[src/rtl/varint_field_sched_if.sv]
// Requester, varint-unit and response signals of varint_field_sched.
// The slave modport is the scheduler's view; master is the surrounding requesters and varint unit.
interface varint_field_sched_if #(
  parameter int unsigned NUM_REQ = 4
);
  logic [NUM_REQ-1:0]       req_valid;
  logic [NUM_REQ-1:0]       req_ready;
  logic [NUM_REQ-1:0][28:0] req_field_num;
  logic [NUM_REQ-1:0][4:0]  req_field_type;
  logic [NUM_REQ-1:0][63:0] req_value;

  logic        vu_en;
  logic [63:0] vu_dst_addr;
  logic [63:0] vu_value;
  logic [4:0]  vu_field_type;
  logic        vu_done;
  logic [3:0]  vu_bytes_written;

  logic        resp_valid;
  logic [2:0]  resp_id;
  logic [4:0]  resp_bytes;
  logic        resp_err;

  modport slave (
    input  req_valid, req_field_num, req_field_type, req_value, vu_done, vu_bytes_written,
    output req_ready, vu_en, vu_dst_addr, vu_value, vu_field_type,
    output resp_valid, resp_id, resp_bytes, resp_err
  );

  modport master (
    output req_valid, req_field_num, req_field_type, req_value, vu_done, vu_bytes_written,
    input  req_ready, vu_en, vu_dst_addr, vu_value, vu_field_type,
    input  resp_valid, resp_id, resp_bytes, resp_err
  );
endinterface

[src/rtl/varint_field_sched.sv]
// Round-robin scheduler sharing one varint unit: per field emits tag then value at wr_ptr.
// Optional watchdog per varint op: define VARINT_SCHED_TIMEOUT_EN.
module varint_field_sched #(
  parameter int unsigned NUM_REQ     = 4,
  parameter int unsigned TIMEOUT_CYC = 64
) (
  input  logic                 clk,
  input  logic                 reset,
  input  logic                 cfg_load,
  input  logic [63:0]          cfg_base_addr,
  varint_field_sched_if.slave  bus,
  output logic [63:0]          wr_ptr,
  output logic [31:0]          total_bytes,
  output logic                 busy
);

  if (NUM_REQ < 2 || NUM_REQ > 8 || TIMEOUT_CYC == 0) begin : g_bad_cfg
    $error("varint_field_sched: NUM_REQ must be 2..8 and TIMEOUT_CYC nonzero");
  end

  typedef enum logic [2:0] {
    S_IDLE, S_TAG, S_GAP1, S_VAL, S_DONE, S_ERR, S_ABORT
  } state_t;

  state_t state, state_nx;

  logic [2:0]         rr_ptr, id, gnt_idx, cand;
  logic               gnt_found;
  logic [7:0]         valid8;
  logic [NUM_REQ-1:0] gnt_onehot, ready_q;
  logic [28:0]        gnt_fnum;
  logic [4:0]         gnt_type, ftype, fbytes;
  logic [63:0]        gnt_val, fval;
  logic [63:0]        dst_q, value_q;
  logic [4:0]         vtype_q;
  logic               timeout;

  function automatic logic is_varint(input logic [4:0] t);
    case (t)
      5'd3, 5'd4, 5'd5, 5'd8, 5'd13, 5'd14, 5'd17, 5'd18: is_varint = 1'b1;
      default:                                          is_varint = 1'b0;
    endcase
  endfunction

  // Rotating-priority search starting at rr_ptr, then mux out the winner's descriptor.
  always_comb begin
    valid8     = 8'(bus.req_valid);
    gnt_found  = 1'b0;
    gnt_idx    = '0;
    cand       = '0;
    gnt_onehot = '0;
    gnt_fnum   = '0;
    gnt_type   = '0;
    gnt_val    = '0;
    for (int unsigned i = 0; i < NUM_REQ; i++) begin
      cand = 3'((32'(rr_ptr) + i) % NUM_REQ);
      if (!gnt_found && valid8[cand]) begin
        gnt_found = 1'b1;
        gnt_idx   = cand;
      end
    end
    for (int unsigned j = 0; j < NUM_REQ; j++) begin
      if (gnt_found && 3'(j) == gnt_idx) begin
        gnt_onehot[j] = 1'b1;
        gnt_fnum      = bus.req_field_num[j];
        gnt_type      = bus.req_field_type[j];
        gnt_val       = bus.req_value[j];
      end
    end
  end

`ifdef VARINT_SCHED_TIMEOUT_EN
  logic [31:0] wdog;

  // Every TAG/VAL stint is entered from a different state, so clearing outside them restarts the count.
  always_ff @(posedge clk) begin
    if (reset || !(state == S_TAG || state == S_VAL)) wdog <= '0;
    else                                              wdog <= wdog + 32'd1;
  end

  assign timeout = (wdog == 32'(TIMEOUT_CYC - 1));
`else
  assign timeout = 1'b0;
`endif

  always_ff @(posedge clk) begin
    if (reset) state <= S_IDLE;
    else       state <= state_nx;
  end

  always_comb begin
    state_nx = state;
    case (state)
      S_IDLE:  if (!cfg_load && gnt_found) state_nx = is_varint(gnt_type) ? S_TAG : S_ERR;
      S_TAG:   if (bus.vu_done) state_nx = S_GAP1;
               else if (timeout) state_nx = S_ABORT;
      S_GAP1:  state_nx = S_VAL;
      S_VAL:   if (bus.vu_done) state_nx = S_DONE;
               else if (timeout) state_nx = S_ABORT;
      default: state_nx = S_IDLE;
    endcase
  end

  always_ff @(posedge clk) begin
    if (reset) begin
      rr_ptr      <= '0;
      id          <= '0;
      ftype       <= '0;
      fval        <= '0;
      fbytes      <= '0;
      ready_q     <= '0;
      dst_q       <= '0;
      value_q     <= '0;
      vtype_q     <= '0;
      wr_ptr      <= '0;
      total_bytes <= '0;
    end else begin
      ready_q <= '0;
      case (state)
        S_IDLE: begin
          if (cfg_load) begin
            wr_ptr      <= cfg_base_addr;
            total_bytes <= '0;
          end else if (gnt_found) begin
            ready_q <= gnt_onehot;
            id      <= gnt_idx;
            ftype   <= gnt_type;
            fval    <= gnt_val;
            fbytes  <= '0;
            rr_ptr  <= 3'((32'(gnt_idx) + 1) % NUM_REQ);
            dst_q   <= wr_ptr;
            value_q <= {32'b0, gnt_fnum, 3'b000};
            vtype_q <= 5'd4;
          end
        end
        S_TAG: if (bus.vu_done) begin
          wr_ptr      <= wr_ptr + 64'(bus.vu_bytes_written);
          total_bytes <= total_bytes + 32'(bus.vu_bytes_written);
          fbytes      <= 5'(bus.vu_bytes_written);
        end
        S_GAP1: begin
          dst_q   <= wr_ptr;
          value_q <= fval;
          vtype_q <= ftype;
        end
        S_VAL: if (bus.vu_done) begin
          wr_ptr      <= wr_ptr + 64'(bus.vu_bytes_written);
          total_bytes <= total_bytes + 32'(bus.vu_bytes_written);
          fbytes      <= fbytes + 5'(bus.vu_bytes_written);
        end
        default: ;
      endcase
    end
  end

  assign bus.req_ready     = ready_q;
  assign bus.vu_en         = (state == S_TAG) || (state == S_VAL);
  assign bus.vu_dst_addr   = dst_q;
  assign bus.vu_value      = value_q;
  assign bus.vu_field_type = vtype_q;
  assign bus.resp_valid    = (state == S_DONE) || (state == S_ERR) || (state == S_ABORT);
  assign bus.resp_err      = (state == S_ERR) || (state == S_ABORT);
  assign bus.resp_id       = bus.resp_valid ? id : 3'd0;
  assign bus.resp_bytes    = bus.resp_valid ? fbytes : 5'd0;
  assign busy              = (state != S_IDLE);

endmodule

[src/flat_wrapper.sv]
// flat-port wrapper written by rule: the top's interface ports become plain ports
module varint_field_sched_flat 
#(
  parameter int unsigned NUM_REQ     = 4,
  parameter int unsigned TIMEOUT_CYC = 64
)
  (clk, reset, cfg_load, cfg_base_addr, wr_ptr, total_bytes, busy, bus_req_valid, bus_req_field_num, bus_req_field_type, bus_req_value, bus_vu_done, bus_vu_bytes_written, bus_req_ready, bus_vu_en, bus_vu_dst_addr, bus_vu_value, bus_vu_field_type, bus_resp_valid, bus_resp_id, bus_resp_bytes, bus_resp_err);
  varint_field_sched_if #(.NUM_REQ(NUM_REQ)) bus_i ();
  input  logic clk;
  input  logic reset;
  input  logic cfg_load;
  input  logic [63:0] cfg_base_addr;
  output logic [63:0] wr_ptr;
  output logic [31:0] total_bytes;
  output logic busy;
  input wire logic [$bits(bus_i.req_valid)-1:0] bus_req_valid;
  input wire logic [$bits(bus_i.req_field_num)-1:0] bus_req_field_num;
  input wire logic [$bits(bus_i.req_field_type)-1:0] bus_req_field_type;
  input wire logic [$bits(bus_i.req_value)-1:0] bus_req_value;
  input wire logic [$bits(bus_i.vu_done)-1:0] bus_vu_done;
  input wire logic [$bits(bus_i.vu_bytes_written)-1:0] bus_vu_bytes_written;
  output wire logic [$bits(bus_i.req_ready)-1:0] bus_req_ready;
  output wire logic [$bits(bus_i.vu_en)-1:0] bus_vu_en;
  output wire logic [$bits(bus_i.vu_dst_addr)-1:0] bus_vu_dst_addr;
  output wire logic [$bits(bus_i.vu_value)-1:0] bus_vu_value;
  output wire logic [$bits(bus_i.vu_field_type)-1:0] bus_vu_field_type;
  output wire logic [$bits(bus_i.resp_valid)-1:0] bus_resp_valid;
  output wire logic [$bits(bus_i.resp_id)-1:0] bus_resp_id;
  output wire logic [$bits(bus_i.resp_bytes)-1:0] bus_resp_bytes;
  output wire logic [$bits(bus_i.resp_err)-1:0] bus_resp_err;
  assign bus_i.req_valid = bus_req_valid;
  assign bus_i.req_field_num = bus_req_field_num;
  assign bus_i.req_field_type = bus_req_field_type;
  assign bus_i.req_value = bus_req_value;
  assign bus_i.vu_done = bus_vu_done;
  assign bus_i.vu_bytes_written = bus_vu_bytes_written;
  assign bus_req_ready = bus_i.req_ready;
  assign bus_vu_en = bus_i.vu_en;
  assign bus_vu_dst_addr = bus_i.vu_dst_addr;
  assign bus_vu_value = bus_i.vu_value;
  assign bus_vu_field_type = bus_i.vu_field_type;
  assign bus_resp_valid = bus_i.resp_valid;
  assign bus_resp_id = bus_i.resp_id;
  assign bus_resp_bytes = bus_i.resp_bytes;
  assign bus_resp_err = bus_i.resp_err;
  varint_field_sched #(.NUM_REQ(NUM_REQ), .TIMEOUT_CYC(TIMEOUT_CYC)) u_core (.clk(clk), .reset(reset), .cfg_load(cfg_load), .cfg_base_addr(cfg_base_addr), .bus(bus_i), .wr_ptr(wr_ptr), .total_bytes(total_bytes), .busy(busy));
endmodule
[config.mk]
export PLATFORM = asap7
export DESIGN_NAME = varint_field_sched_flat
export DESIGN_NICKNAME = d
export VERILOG_FILES = /design/src/rtl/varint_field_sched_if.sv /design/src/rtl/varint_field_sched.sv /design/src/flat_wrapper.sv
export SDC_FILE = /design/constraint.sdc
export NUM_CORES = 1
export LEC_CHECK = 0
export BUFFER_PORTS_ARGS = -buffer_cell BUFx2_ASAP7_75t_R
export CORE_ASPECT_RATIO = 1.1
export CORE_MARGIN = 2
export CORE_UTILIZATION = 30
export CORNER = WC
export CTS_CLUSTER_SIZE = 20
export DETAILED_ROUTE_END_ITERATION = 12
export GPL_TIMING_DRIVEN = 0
export PLACE_DENSITY = 0.6
export SYNTH_ARGS = -nofsm -noshare
export SYNTH_HDL_FRONTEND = slang
export SYNTH_SLANG_ARGS = --single-unit
[constraint.sdc]
# times in ps, capacitances in fF
create_clock -name clk -period 733 [get_ports clk]
set_input_delay 36.65 -clock clk [delete_from_list [all_inputs] [get_ports clk]]
set_output_delay 36.65 -clock clk [all_outputs]
set_load 5 [all_outputs]
==> results of run 1 <==
## sequential cells by signal, summed over array words and instances, names as in the netlist
name / count
u_core.rr_ptr: 2
u_core.bus.vu_dst_addr: 64
u_core.fval: 64
u_core.ftype: 5
u_core.fbytes: 5
u_core.total_bytes: 32
u_core.id: 2
u_core.state: 3
u_core.bus.vu_value: 64
u_core.bus.req_ready: 4
u_core.bus.vu_field_type: 5
u_core.wr_ptr: 64
## cell usage after synthesis (all sizes together), types with 27 or more instances
library cell,instances
NAND2,180
AND3,95
AO221,83
BUF,356
OA211,182
OA21,129
OR2,27
NOR2,75
OAI21,27
OR3,54
AO21,202
AND2,162
OR4,39
INV,286
DFFHQN,314
AO22,65
AOI21,29
## critical path, delay by kind of cell, from the launching register on
family | cells | cell delay [ps]
fa+ha+maj | 3 | 141
flops | 1 | 97
compound gates | 2 | 98
simple gates | 5 | 281
buf+inv | 3 | 88
## cells by family (layout without fill, tap and decap cells)
logic type,count (synthesis),in the layout,share of synthesized area
and+or+nand+nor,646,646,0.208
other,1,1,0.000158
adders and majority gates,11,11,0.00706
DFF,314,314,0.331
xor gates and xnor gates,26,26,0.0151
AOI/OAI and AO/OA,739,739,0.299
buffers and inverters,642,1540,0.140
## per-layer routing
| metal | global-route usage | vias to the layer above | share of wire |
|---|---|---|---|
| M2 | 0.227 | 13742 | 0.34 |
| M4 | 0.0624 | 433 | 0.14 |
| M1 | - | 9715 | - |
| M5 | 0.0465 | 10 | 0.071 |
| M7 | 0 | - | 0 |
| M3 | 0.227 | 1982 | 0.45 |
| M6 | 0 | 0 | 0.00025 |
## stage by stage
stage          hold slack, ps  std cells
3_5_place_dp             93.0       3381
5_1_grt                 0.155       3570
6_report                 6.78       3570
3_3_place_gp             93.5       3381
2_1_floorplan            56.6       2379
4_1_cts                0.0439       3565
## final cells by class
cell class / count / area share
well taps: 293 / 0.0240
clock inverters: 6 / 0.00233
multi-input cells: 1422 / 0.410
tie cells: 1 / 0.000123
plain buffers: 356 / 0.0738
inverters: 286 / 0.0351
repair buffers: 863 / 0.176
clock buffers: 29 / 0.0212
flip-flops and latches: 314 / 0.257
## power by group
group | switching, mW | internal [mW] | leakage [nW]
sequential | 0.0891 | 0.599 | 846
clock | 0.153 | 0.172 | 171
combinational | 0.703 | 0.570 | 3530
## path summary, 6_finish.rpt
check	from	endpoint	slack [ps]	cells after the start
worst min register to register	u_core.wr_ptr[1]	u_core.wr_ptr[1]	96	1
worst max register to register	u_core.wr_ptr[0]	u_core.wr_ptr[49]	11	13
worst min-delay path	bus_req_value[5]	u_core.fval[5]	7	4
worst max-delay path	u_core.wr_ptr[0]	u_core.wr_ptr[49]	11	13
## what timing repair did
| item | CTS | global route |
|---|---|---|
| resized for setup | 2 | 3 |
| setup buffers | 1 | 0 |
| pin swaps | 2 | 3 |
| setup endpoints to repair | 4 | 4 |
| endpoints found under the hold margin | 86 | 5 |
| hold buffers | 148 | 5 |
==> run_results.csv, run 1 <==
group,metric,value,unit
outcome,status,"finished clean",
synthesis,ys_seq_area_frac,0.331,
job,drv_cap,0,
layout,multi_input_area,146,sq um
power_and_ir_drop,leakagePower,4550,nW
setup_path,crit_arrival,845,ps
sta,period_needed,722,ps
setup_path,cp-start-kind,"flop",
synthesis,async_flop_share,0,
place,place_area,337,sq um
grt,grt_max_degree,21,
synthesis,synth.area.top_cells,"DFFHQNx1 33%, BUFx2 9.2%, OA211x2 7.7%, AO21x1 6.4%, NAND2x1 5.7%",
power_and_ir_drop,power,2.29,mW
floorplanning,die_y,35.9,um
floorplanning,num_rows,117,
sta,clock_skew,13.9,ps
grt,grt_overflow,0,
sta,fmax,1390,MHz
detailed_routing,vias,25882,
sta,worst_slew_pin_slew,189,ps
detailed_routing,wl_m4,1690,um
layout,final_core_util,0.391,
power_and_ir_drop,vdd_drop_max,1.82,mV
synthesis,syn_area,277,sq um
layout,final_common_cell,"BUFx2",
synthesis,yosysUniqueCellTypes,38,
clock_tree,clk_pin_slew,23,ps
clock_tree,clockBufferDepth,3,
layout,fin_nets,3740,
setup_path,path_cells,"INVx2 > AND2x2 > FAx1 > MAJx2 > MAJx2 > OR4x1 > OR4x1 > BUFx6f > OR3x1 > AND2x2 > AO221x1 > OA211x2 > BUFx6f",
synthesis,ys.flop_type,"DFFHQNx1",
place,dp_hpwl,9900,um
clock_tree,root_buffer,"BUFx8",
setup_path,path_max_fanout,10,
layout,seq_area,91.6,sq um
place,place_ws,-17.7,ps
layout,diodes,0,
grt,grt_pass1_vias,23069,
sta,maxSlewViolCount,0,
sta,hold_viol_final,0,
sta,rsz0062_at_grt,"false",
floorplanning,die_area,1180,sq um
place,gp_congestion,0.635,
clock_tree,clk-insertion-delay-late,136,ps
clock_tree,cts_max_level,1,
grt,grt_pass1_wl,16000,um
sta,tns,0,ps
sta,period_share,0.985,
detailed_routing,wl_per_cell,3.33,um
layout,final_cell_mix,"1214 x BUFx2, 314 x DFFHQNx1, 285 x INVx1, 202 x AO21x1, 182 x OA211x2",
detailed_routing,m2_length,3990,um
layout,nFillCells,4932,
sta,setup_viol,0,
synthesis,synth_seq_cells,314,
layout,final_area,357,sq um
clock_tree,cts_tree,"built",
setup_path,worst_path_max_delay_cell,"DFFHQNx1",
sta,setup_ws,11.2,ps
setup_path,endpoint_kind,"flop",
setup_path,slowest_delay,97,ps
detailed_routing,ant_nets,0,
place,port_buffers,709,
detailed_routing,viasPerCell,7.25,
synthesis,yosysTopAreaCellShare,0.331,
detailed_routing,drt_iter0_markers,641,
synthesis,syn_inst,2379,
min_path,hp-class,"input port to flop",
synthesis,yosysTopAreaCell,"DFFHQNx1",
layout,area_delta_synth_final,28.9,%
floorplanning,io_pins,713,
synthesis,syn_nets,2854,
power_and_ir_drop,power_density,6420,nW/um^2
synthesis,ys_warn_count,1,
clock_tree,cts_buffers,21,
synthesis,synth_area_per_cell,0.116,sq um
grt,grt_use_total,0.115,
floorplanning,placeableCoreArea,913,sq um
sta,max_slew_margin,0.409,
layout,layout-drive-gt1-share,0.547,
detailed_routing,drc,0,
setup_path,required,856,ps
setup_path,path_class,"flop to flop",
clock_tree,clock_sinks,314,
detailed_routing,drt_first_pass_iters,4,
detailed_routing,drt-total-wl,11900,um
floorplanning,start_util,0.303,
floorplanning,die_w,33.0,um
detailed_routing,wl_m3,5370,um
Note: power is estimated with default switching activity, not from simulation.
==> run 2: changes to the inputs <==
--- a/config.mk
+++ b/config.mk
@@ -13,6 +13,7 @@
 export CTS_CLUSTER_SIZE = 20
 export DETAILED_ROUTE_END_ITERATION = 12
 export GPL_TIMING_DRIVEN = 0
+export MAX_ROUTING_LAYER = M5
 export PLACE_DENSITY = 0.6
 export SYNTH_ARGS = -nofsm -noshare
 export SYNTH_HDL_FRONTEND = slang
==> run 2 against run 1 <==
Compared with the run above: non-clock buffer count is 1 higher; critical endpoint unchanged; routed wire length hardly changed; total power rose by 0.11%; highest routed layer is now M5.
==> run_results.csv, run 2 (same netlist as run 1, synthesis figures left out) <==
group,metric,value,unit
detailed_routing,top_layer_used,"M5",
sta,clock_skew,13.4,ps
sta,worst_slew_pin_slew,189,ps
clock_tree,root_buffer,"BUFx8",
clock_tree,cts_max_level,1,
setup_path,cp-start-kind,"flop",
grt,grt_use_total,0.149,
floorplanning,io_pins,713,
grt,grt_max_degree,21,
detailed_routing,drt_iter0_markers,601,
setup_path,slowest_delay,97,ps
job,drv_cap,0,
detailed_routing,ant_nets,0,
layout,final_area,357,sq um
sta,setup_viol,0,
setup_path,worst_path_max_delay_cell,"DFFHQNx1",
setup_path,required,857,ps
floorplanning,start_util,0.303,
detailed_routing,m2_length,4130,um
place,dp_hpwl,9900,um
place,gp_congestion,0.715,
min_path,hold_path_end,"u_core.fval[5]",
layout,diodes,0,
sta,max_slew_margin,0.410,
floorplanning,die_area,1180,sq um
floorplanning,num_rows,117,
sta,period_share,0.975,
layout,fin_nets,3741,
setup_path,crit_family,"simple AND/OR/NAND/NOR gates",
grt,grt_pass1_vias,23154,
layout,nFillCells,4933,
power_and_ir_drop,power_density,6430,nW/um^2
detailed_routing,drt-total-wl,11900,um
setup_path,endpoint_kind,"flop",
layout,final_cell_mix,"1215 x BUFx2, 314 x DFFHQNx1, 285 x INVx1, 202 x AO21x1, 182 x OA211x2",
grt,grt_overflow,0,
layout,seq_area,91.6,sq um
setup_path,worst_r2r_endpoint,"u_core.wr_ptr[49]",
clock_tree,clk-insertion-delay-late,135,ps
power_and_ir_drop,vdd_drop_max,1.82,mV
sta,rsz0062_at_grt,"false",
min_path,hold_depth,4,
min_path,hp-class,"input port to flop",
clock_tree,cts_tree,"built",
sta,hold_viol_final,0,
outcome,status,"finished clean",
detailed_routing,vias,25731,
clock_tree,clock_sinks,314,
floorplanning,placeableCoreArea,913,sq um
layout,area_delta_synth_final,28.9,%
detailed_routing,drt_first_pass_iters,6,
detailed_routing,viasPerCell,7.21,
power_and_ir_drop,leakagePower,4550,nW
detailed_routing,wl_per_cell,3.33,um
setup_path,cp.buffers_inverters,3,
layout,multi_input_area,146,sq um
place,port_buffers,709,
setup_path,path_max_fanout,10,
setup_path,reg2reg_from,"u_core.wr_ptr[0]",
min_path,hold_start,"bus_req_value[5]",
sta,maxSlewViolCount,0,
power_and_ir_drop,power,2.29,mW
clock_tree,clockBufferDepth,3,
setup_path,reg2reg_slack,18,ps
sta,period_needed,715,ps
place,place_area,337,sq um
floorplanning,die_w,33.0,um
grt,grt_pass1_wl,16000,um
setup_path,path_cells,"INVx2 > AND2x2 > FAx1 > MAJx2 > MAJx2 > OR4x1 > OR4x1 > BUFx6f > OR3x1 > AND2x2 > AO221x1 > OA211x2 > BUFx6f",
setup_path,path_class,"flop to flop",
clock_tree,cts_buffers,21,
clock_tree,clk_pin_slew,23,ps
layout,final_common_cell,"BUFx2",
setup_path,crit_path_start,"u_core.wr_ptr[0]",
setup_path,reg2reg_depth,13,
setup_path,crit_arrival,839,ps
detailed_routing,drc,0,
detailed_routing,wl_m3,5370,um
layout,layout-drive-gt1-share,0.547,
detailed_routing,wl_m4,1570,um
floorplanning,die_y,35.9,um
sta,fmax,1400,MHz
==> run 2: tightest hold or removal path, delay by kind of cell <==
| family | cells | cell delay (ps) |
|---|---|---|
| AOI/OAI and AO/OA | 2 | 57 |
| buffers and inverters | 2 | 44 |
==> run 2: report_power, final <==
part	total (mW)	switching, mW	leakage (nW)	internal [mW]
Sequential	0.689	0.0892	846	0.599
Combinational	1.28	0.705	3530	0.571
Clock	0.325	0.153	171	0.172
==> run 2: layout make-up <==
cell class              count  share of cell area
multi-input cells        1422               0.410
flip-flops and latches    314               0.257
repair buffers            864               0.177
plain buffers             356              0.0738
inverters                 286              0.0351
well taps                 293              0.0240
clock buffers              29              0.0212
clock inverters             6             0.00233
tie cells                   1            0.000123
==> run 2: routing by layer <==
metal  vias to the layer above  GRT usage
M1                        9717          -
M2                       13645      0.232
M3                        1954      0.228
M4                         415     0.0561
M5                           0     0.0455
M6                           0          -
M7                           -          -
==> run 2: per-stage QoR <==
stage | utilization | instances | hold WS, ps | worst slack [ps] | TNS [ps]
3_3_place_gp | 0.369 | 3381 | 93.5 | -17.7 | -34.2
3_5_place_dp | 0.369 | 3381 | 93.0 | -17.8 | -34.9
6_report | 0.391 | 3571 | 7.00 | 18.1 | 0
5_1_grt | 0.391 | 3571 | 0.211 | 1.46 | 0
2_1_floorplan | - | 2379 | 56.6 | 10.5 | 0
4_1_cts | 0.390 | 3567 | 0.147 | 9.07 | 0
==> run 2: how the worst max path moves through the flow <==
stage / endpoint / slack [ps] / cells past startpoint
final: u_core.wr_ptr[49] / 18 / 13
after global routing: u_core.wr_ptr[49] / 1 / 13
after CTS: u_core.wr_ptr[39] / 9 / 12
after detailed placement: u_core.wr_ptr[39] / -18 / 12
after global placement: u_core.wr_ptr[39] / -18 / 12
after floorplan: u_core.wr_ptr[39] / 10 / 12
==> run 2: timing repair <==
item	CTS	global route
hold buffers	150	3
endpoints found under the setup margin	4	4
setup buffers	1	1
pin swaps	2	3
resized for setup	2	3
hold endpoints to repair	87	3
==> run 3: changes to the inputs <==
--- a/config.mk
+++ b/config.mk
@@ -8,13 +8,13 @@
 export BUFFER_PORTS_ARGS = -buffer_cell BUFx2_ASAP7_75t_R
 export CORE_ASPECT_RATIO = 1.1
 export CORE_MARGIN = 2
-export CORE_UTILIZATION = 30
+export CORE_UTILIZATION = 53
 export CORNER = WC
 export CTS_CLUSTER_SIZE = 20
 export DETAILED_ROUTE_END_ITERATION = 12
 export GPL_TIMING_DRIVEN = 0
 export MAX_ROUTING_LAYER = M5
-export PLACE_DENSITY = 0.6
+export PLACE_DENSITY = 0.9
 export SYNTH_ARGS = -nofsm -noshare
 export SYNTH_HDL_FRONTEND = slang
 export SYNTH_SLANG_ARGS = --single-unit
==> run 3 against run 2 <==
Compared with the run above: die area decreased by 39%; largest power group unchanged; sequential share of layout area increased by 0.74 points; sequential cell count unchanged; clock-buffer cell count decreased by 8; clock power decreased by 18%; cell count decreased by 5.2%; critical endpoint unchanged; fmax decreased by 1.2%.
==> run_results.csv, run 3 (same netlist as run 1, synthesis figures left out) <==
group,metric,value,unit
outcome,status,"finished clean",
floorplanning,io_pins,713,
detailed_routing,drt_iter0_markers,667,
grt,grt_pass1_wl,14800,um
floorplanning,die_area,721,sq um
floorplanning,die_y,28.0,um
layout,nFillCells,2520,
setup_path,path_class,"flop to flop",
power_and_ir_drop,power_frac_comb,0.569,
detailed_routing,drt-total-wl,10500,um
sta,worst_slew_pin_slew,160,ps
clock_tree,cts_buffers,19,
setup_path,endpoint_kind,"flop",
sta,maxSlewViolCount,0,
floorplanning,placeableCoreArea,516,sq um
clock_tree,clk-insertion-delay-late,132,ps
clock_tree,clockBufferDepth,3,
layout,final_cell_mix,"1158 x BUFx2, 314 x DFFHQNx1, 286 x INVx1, 202 x AO21x1, 182 x OA211x2",
grt,grt_max_degree,21,
floorplanning,num_rows,88,
detailed_routing,ant_nets,0,
setup_path,worst_path_max_delay_cell,"DFFHQNx1",
power_and_ir_drop,pwr-share-seq,0.310,
power_and_ir_drop,p_clk_frac,0.121,
grt,grt_use_total,0.214,
sta,period_share,0.987,
setup_path,path_max_fanout,10,
power_and_ir_drop,leakagePower,4450,nW
place,gp_congestion,0.792,
setup_path,crit_arrival,843,ps
detailed_routing,drt_first_pass_iters,5,
clock_tree,clock_sinks,314,
layout,diodes,0,
sta,max_slew_margin,0.500,
layout,area_delta_synth_final,25.3,%
layout,final_core_util,0.672,
layout,layout-drive-gt1-share,0.537,
place,place_area,334,sq um
detailed_routing,drc,0,
sta,setup_viol,0,
sta,clock_skew,13.6,ps
detailed_routing,viasPerCell,7.79,
grt,use_m2,0.298,
setup_path,required,852,ps
detailed_routing,wl_per_cell,3.11,um
detailed_routing,wl_m4,1840,um
power_and_ir_drop,vdd_drop_max,5.10,mV
power_and_ir_drop,power_density,6400,nW/um^2
setup_path,slowest_delay,97,ps
job,drv_cap,0,
grt,grt_pass1_vias,24121,
floorplanning,start_util,0.536,
detailed_routing,wl_m3,4960,um
place,place_ws,2.25,ps
grt,m4_usage,0.0901,
power_and_ir_drop,p_int,1.29,mW
setup_path,path_cells,"INVx1 > FAx1 > MAJx2 > MAJx2 > OR4x1 > OR4x1 > BUFx6f > OR3x1 > AND2x2 > AO221x1 > OA211x2 > BUFx6f",
clock_tree,cts_max_level,1,
power_and_ir_drop,power,2.22,mW
power_and_ir_drop,p_sw_frac,0.414,
layout,fin_nets,3682,
detailed_routing,m2_length,2870,um
sta,hold_viol_final,0,
sta,fmax,1380,MHz
layout,final_area,347,sq um
min_path,hp-class,"input port to flop",
clock_tree,cts_tree,"built",
setup_path,cp-start-kind,"flop",
place,dp_hpwl,8710,um
detailed_routing,vias,26360,
power_and_ir_drop,power.switching,919,uW
grt,grt_overflow,0,
layout,final_common_cell,"BUFx2",
clock_tree,root_buffer,"BUFx8",
place,port_buffers,709,
sta,period_needed,723,ps
grt,gr-usage-m3,0.339,
sta,setup_ws,9.74,ps
floorplanning,die_w,25.8,um
clock_tree,clk_pin_slew,23,ps
grt,grt.busiest_layer,"M3",
-- run 3: cell count changes in the layout (fill, tap and decap cells not counted), moves of 2 or more --
cell,previous run,this run
BUFx2,1215,1158
BUFx4f,5,1
BUFx16f,18,16
INVx3,3,1
-- run 3: stage by stage --
stage	std cells	TNS, ps	hold WS (ps)
final	3385	0	4.76
after global routing	3385	-1.19	0.0716
after CTS	3375	0	0.350
after detailed placement	3264	0	92.2
after global placement	3264	0	91.0
after floorplan	2379	0	56.6
-- run 3: final timing paths --
check	from	end	slack, ps	depth (start not counted)
max reg2reg	u_core.wr_ptr[1]	u_core.wr_ptr[49]	10	12
max	u_core.wr_ptr[1]	u_core.wr_ptr[49]	10	12
min	cfg_base_addr[52]	u_core.wr_ptr[52]	5	4
min reg2reg	u_core.total_bytes[4]	u_core.total_bytes[4]	106	2
-- run 3: final cells by class --
type | instances | area [sq um] | share of cell area
Clock inverter | 2 | 0.219 | 0.000631
Buffer | 356 | 26.3 | 0.0757
Tie cell | 1 | 0.0437 | 0.000126
Sequential cell | 314 | 91.6 | 0.264
Timing Repair Buffer | 807 | 58.8 | 0.170
Multi-Input combinational cell | 1422 | 146 | 0.422
Tap cell | 176 | 5.13 | 0.0148
Inverter | 286 | 12.5 | 0.0361
Clock buffer | 21 | 5.80 | 0.0167
-- run 3: power groups by stage --
stage	clock, mW	sequential [mW]	combinational [mW]
final	0.268	0.687	1.26
after global routing	0.278	0.692	1.30
after CTS	0.268	0.685	1.24
after detailed placement	0	0.699	1.23
after global placement	0	0.696	1.21
after floorplan	0	0.683	0.949
-- run 3: critical path, delay by kind of cell, from the launching register on --
family          cells  cell delay (ps)
simple gates        4              233
compound gates      2              100
fa+ha+maj           3              164
buf+inv             3              115
flops               1               97
-- run 3: routing by layer --
metal	part of all wire	up-vias
M1	-	9589
M2	0.27	13400
M3	0.47	2788
M4	0.17	583
M5	0.083	0
M6	0	0
M7	0	-
-- run 3: repair_timing --
item / CTS / global route
pin swaps: 1 / 1
hold buffers: 88 / 7
hold endpoints to repair: 64 / 6
endpoints found under the setup margin: 1 / 5
gates resized for setup: 2 / 0
setup buffers: 0 / 3
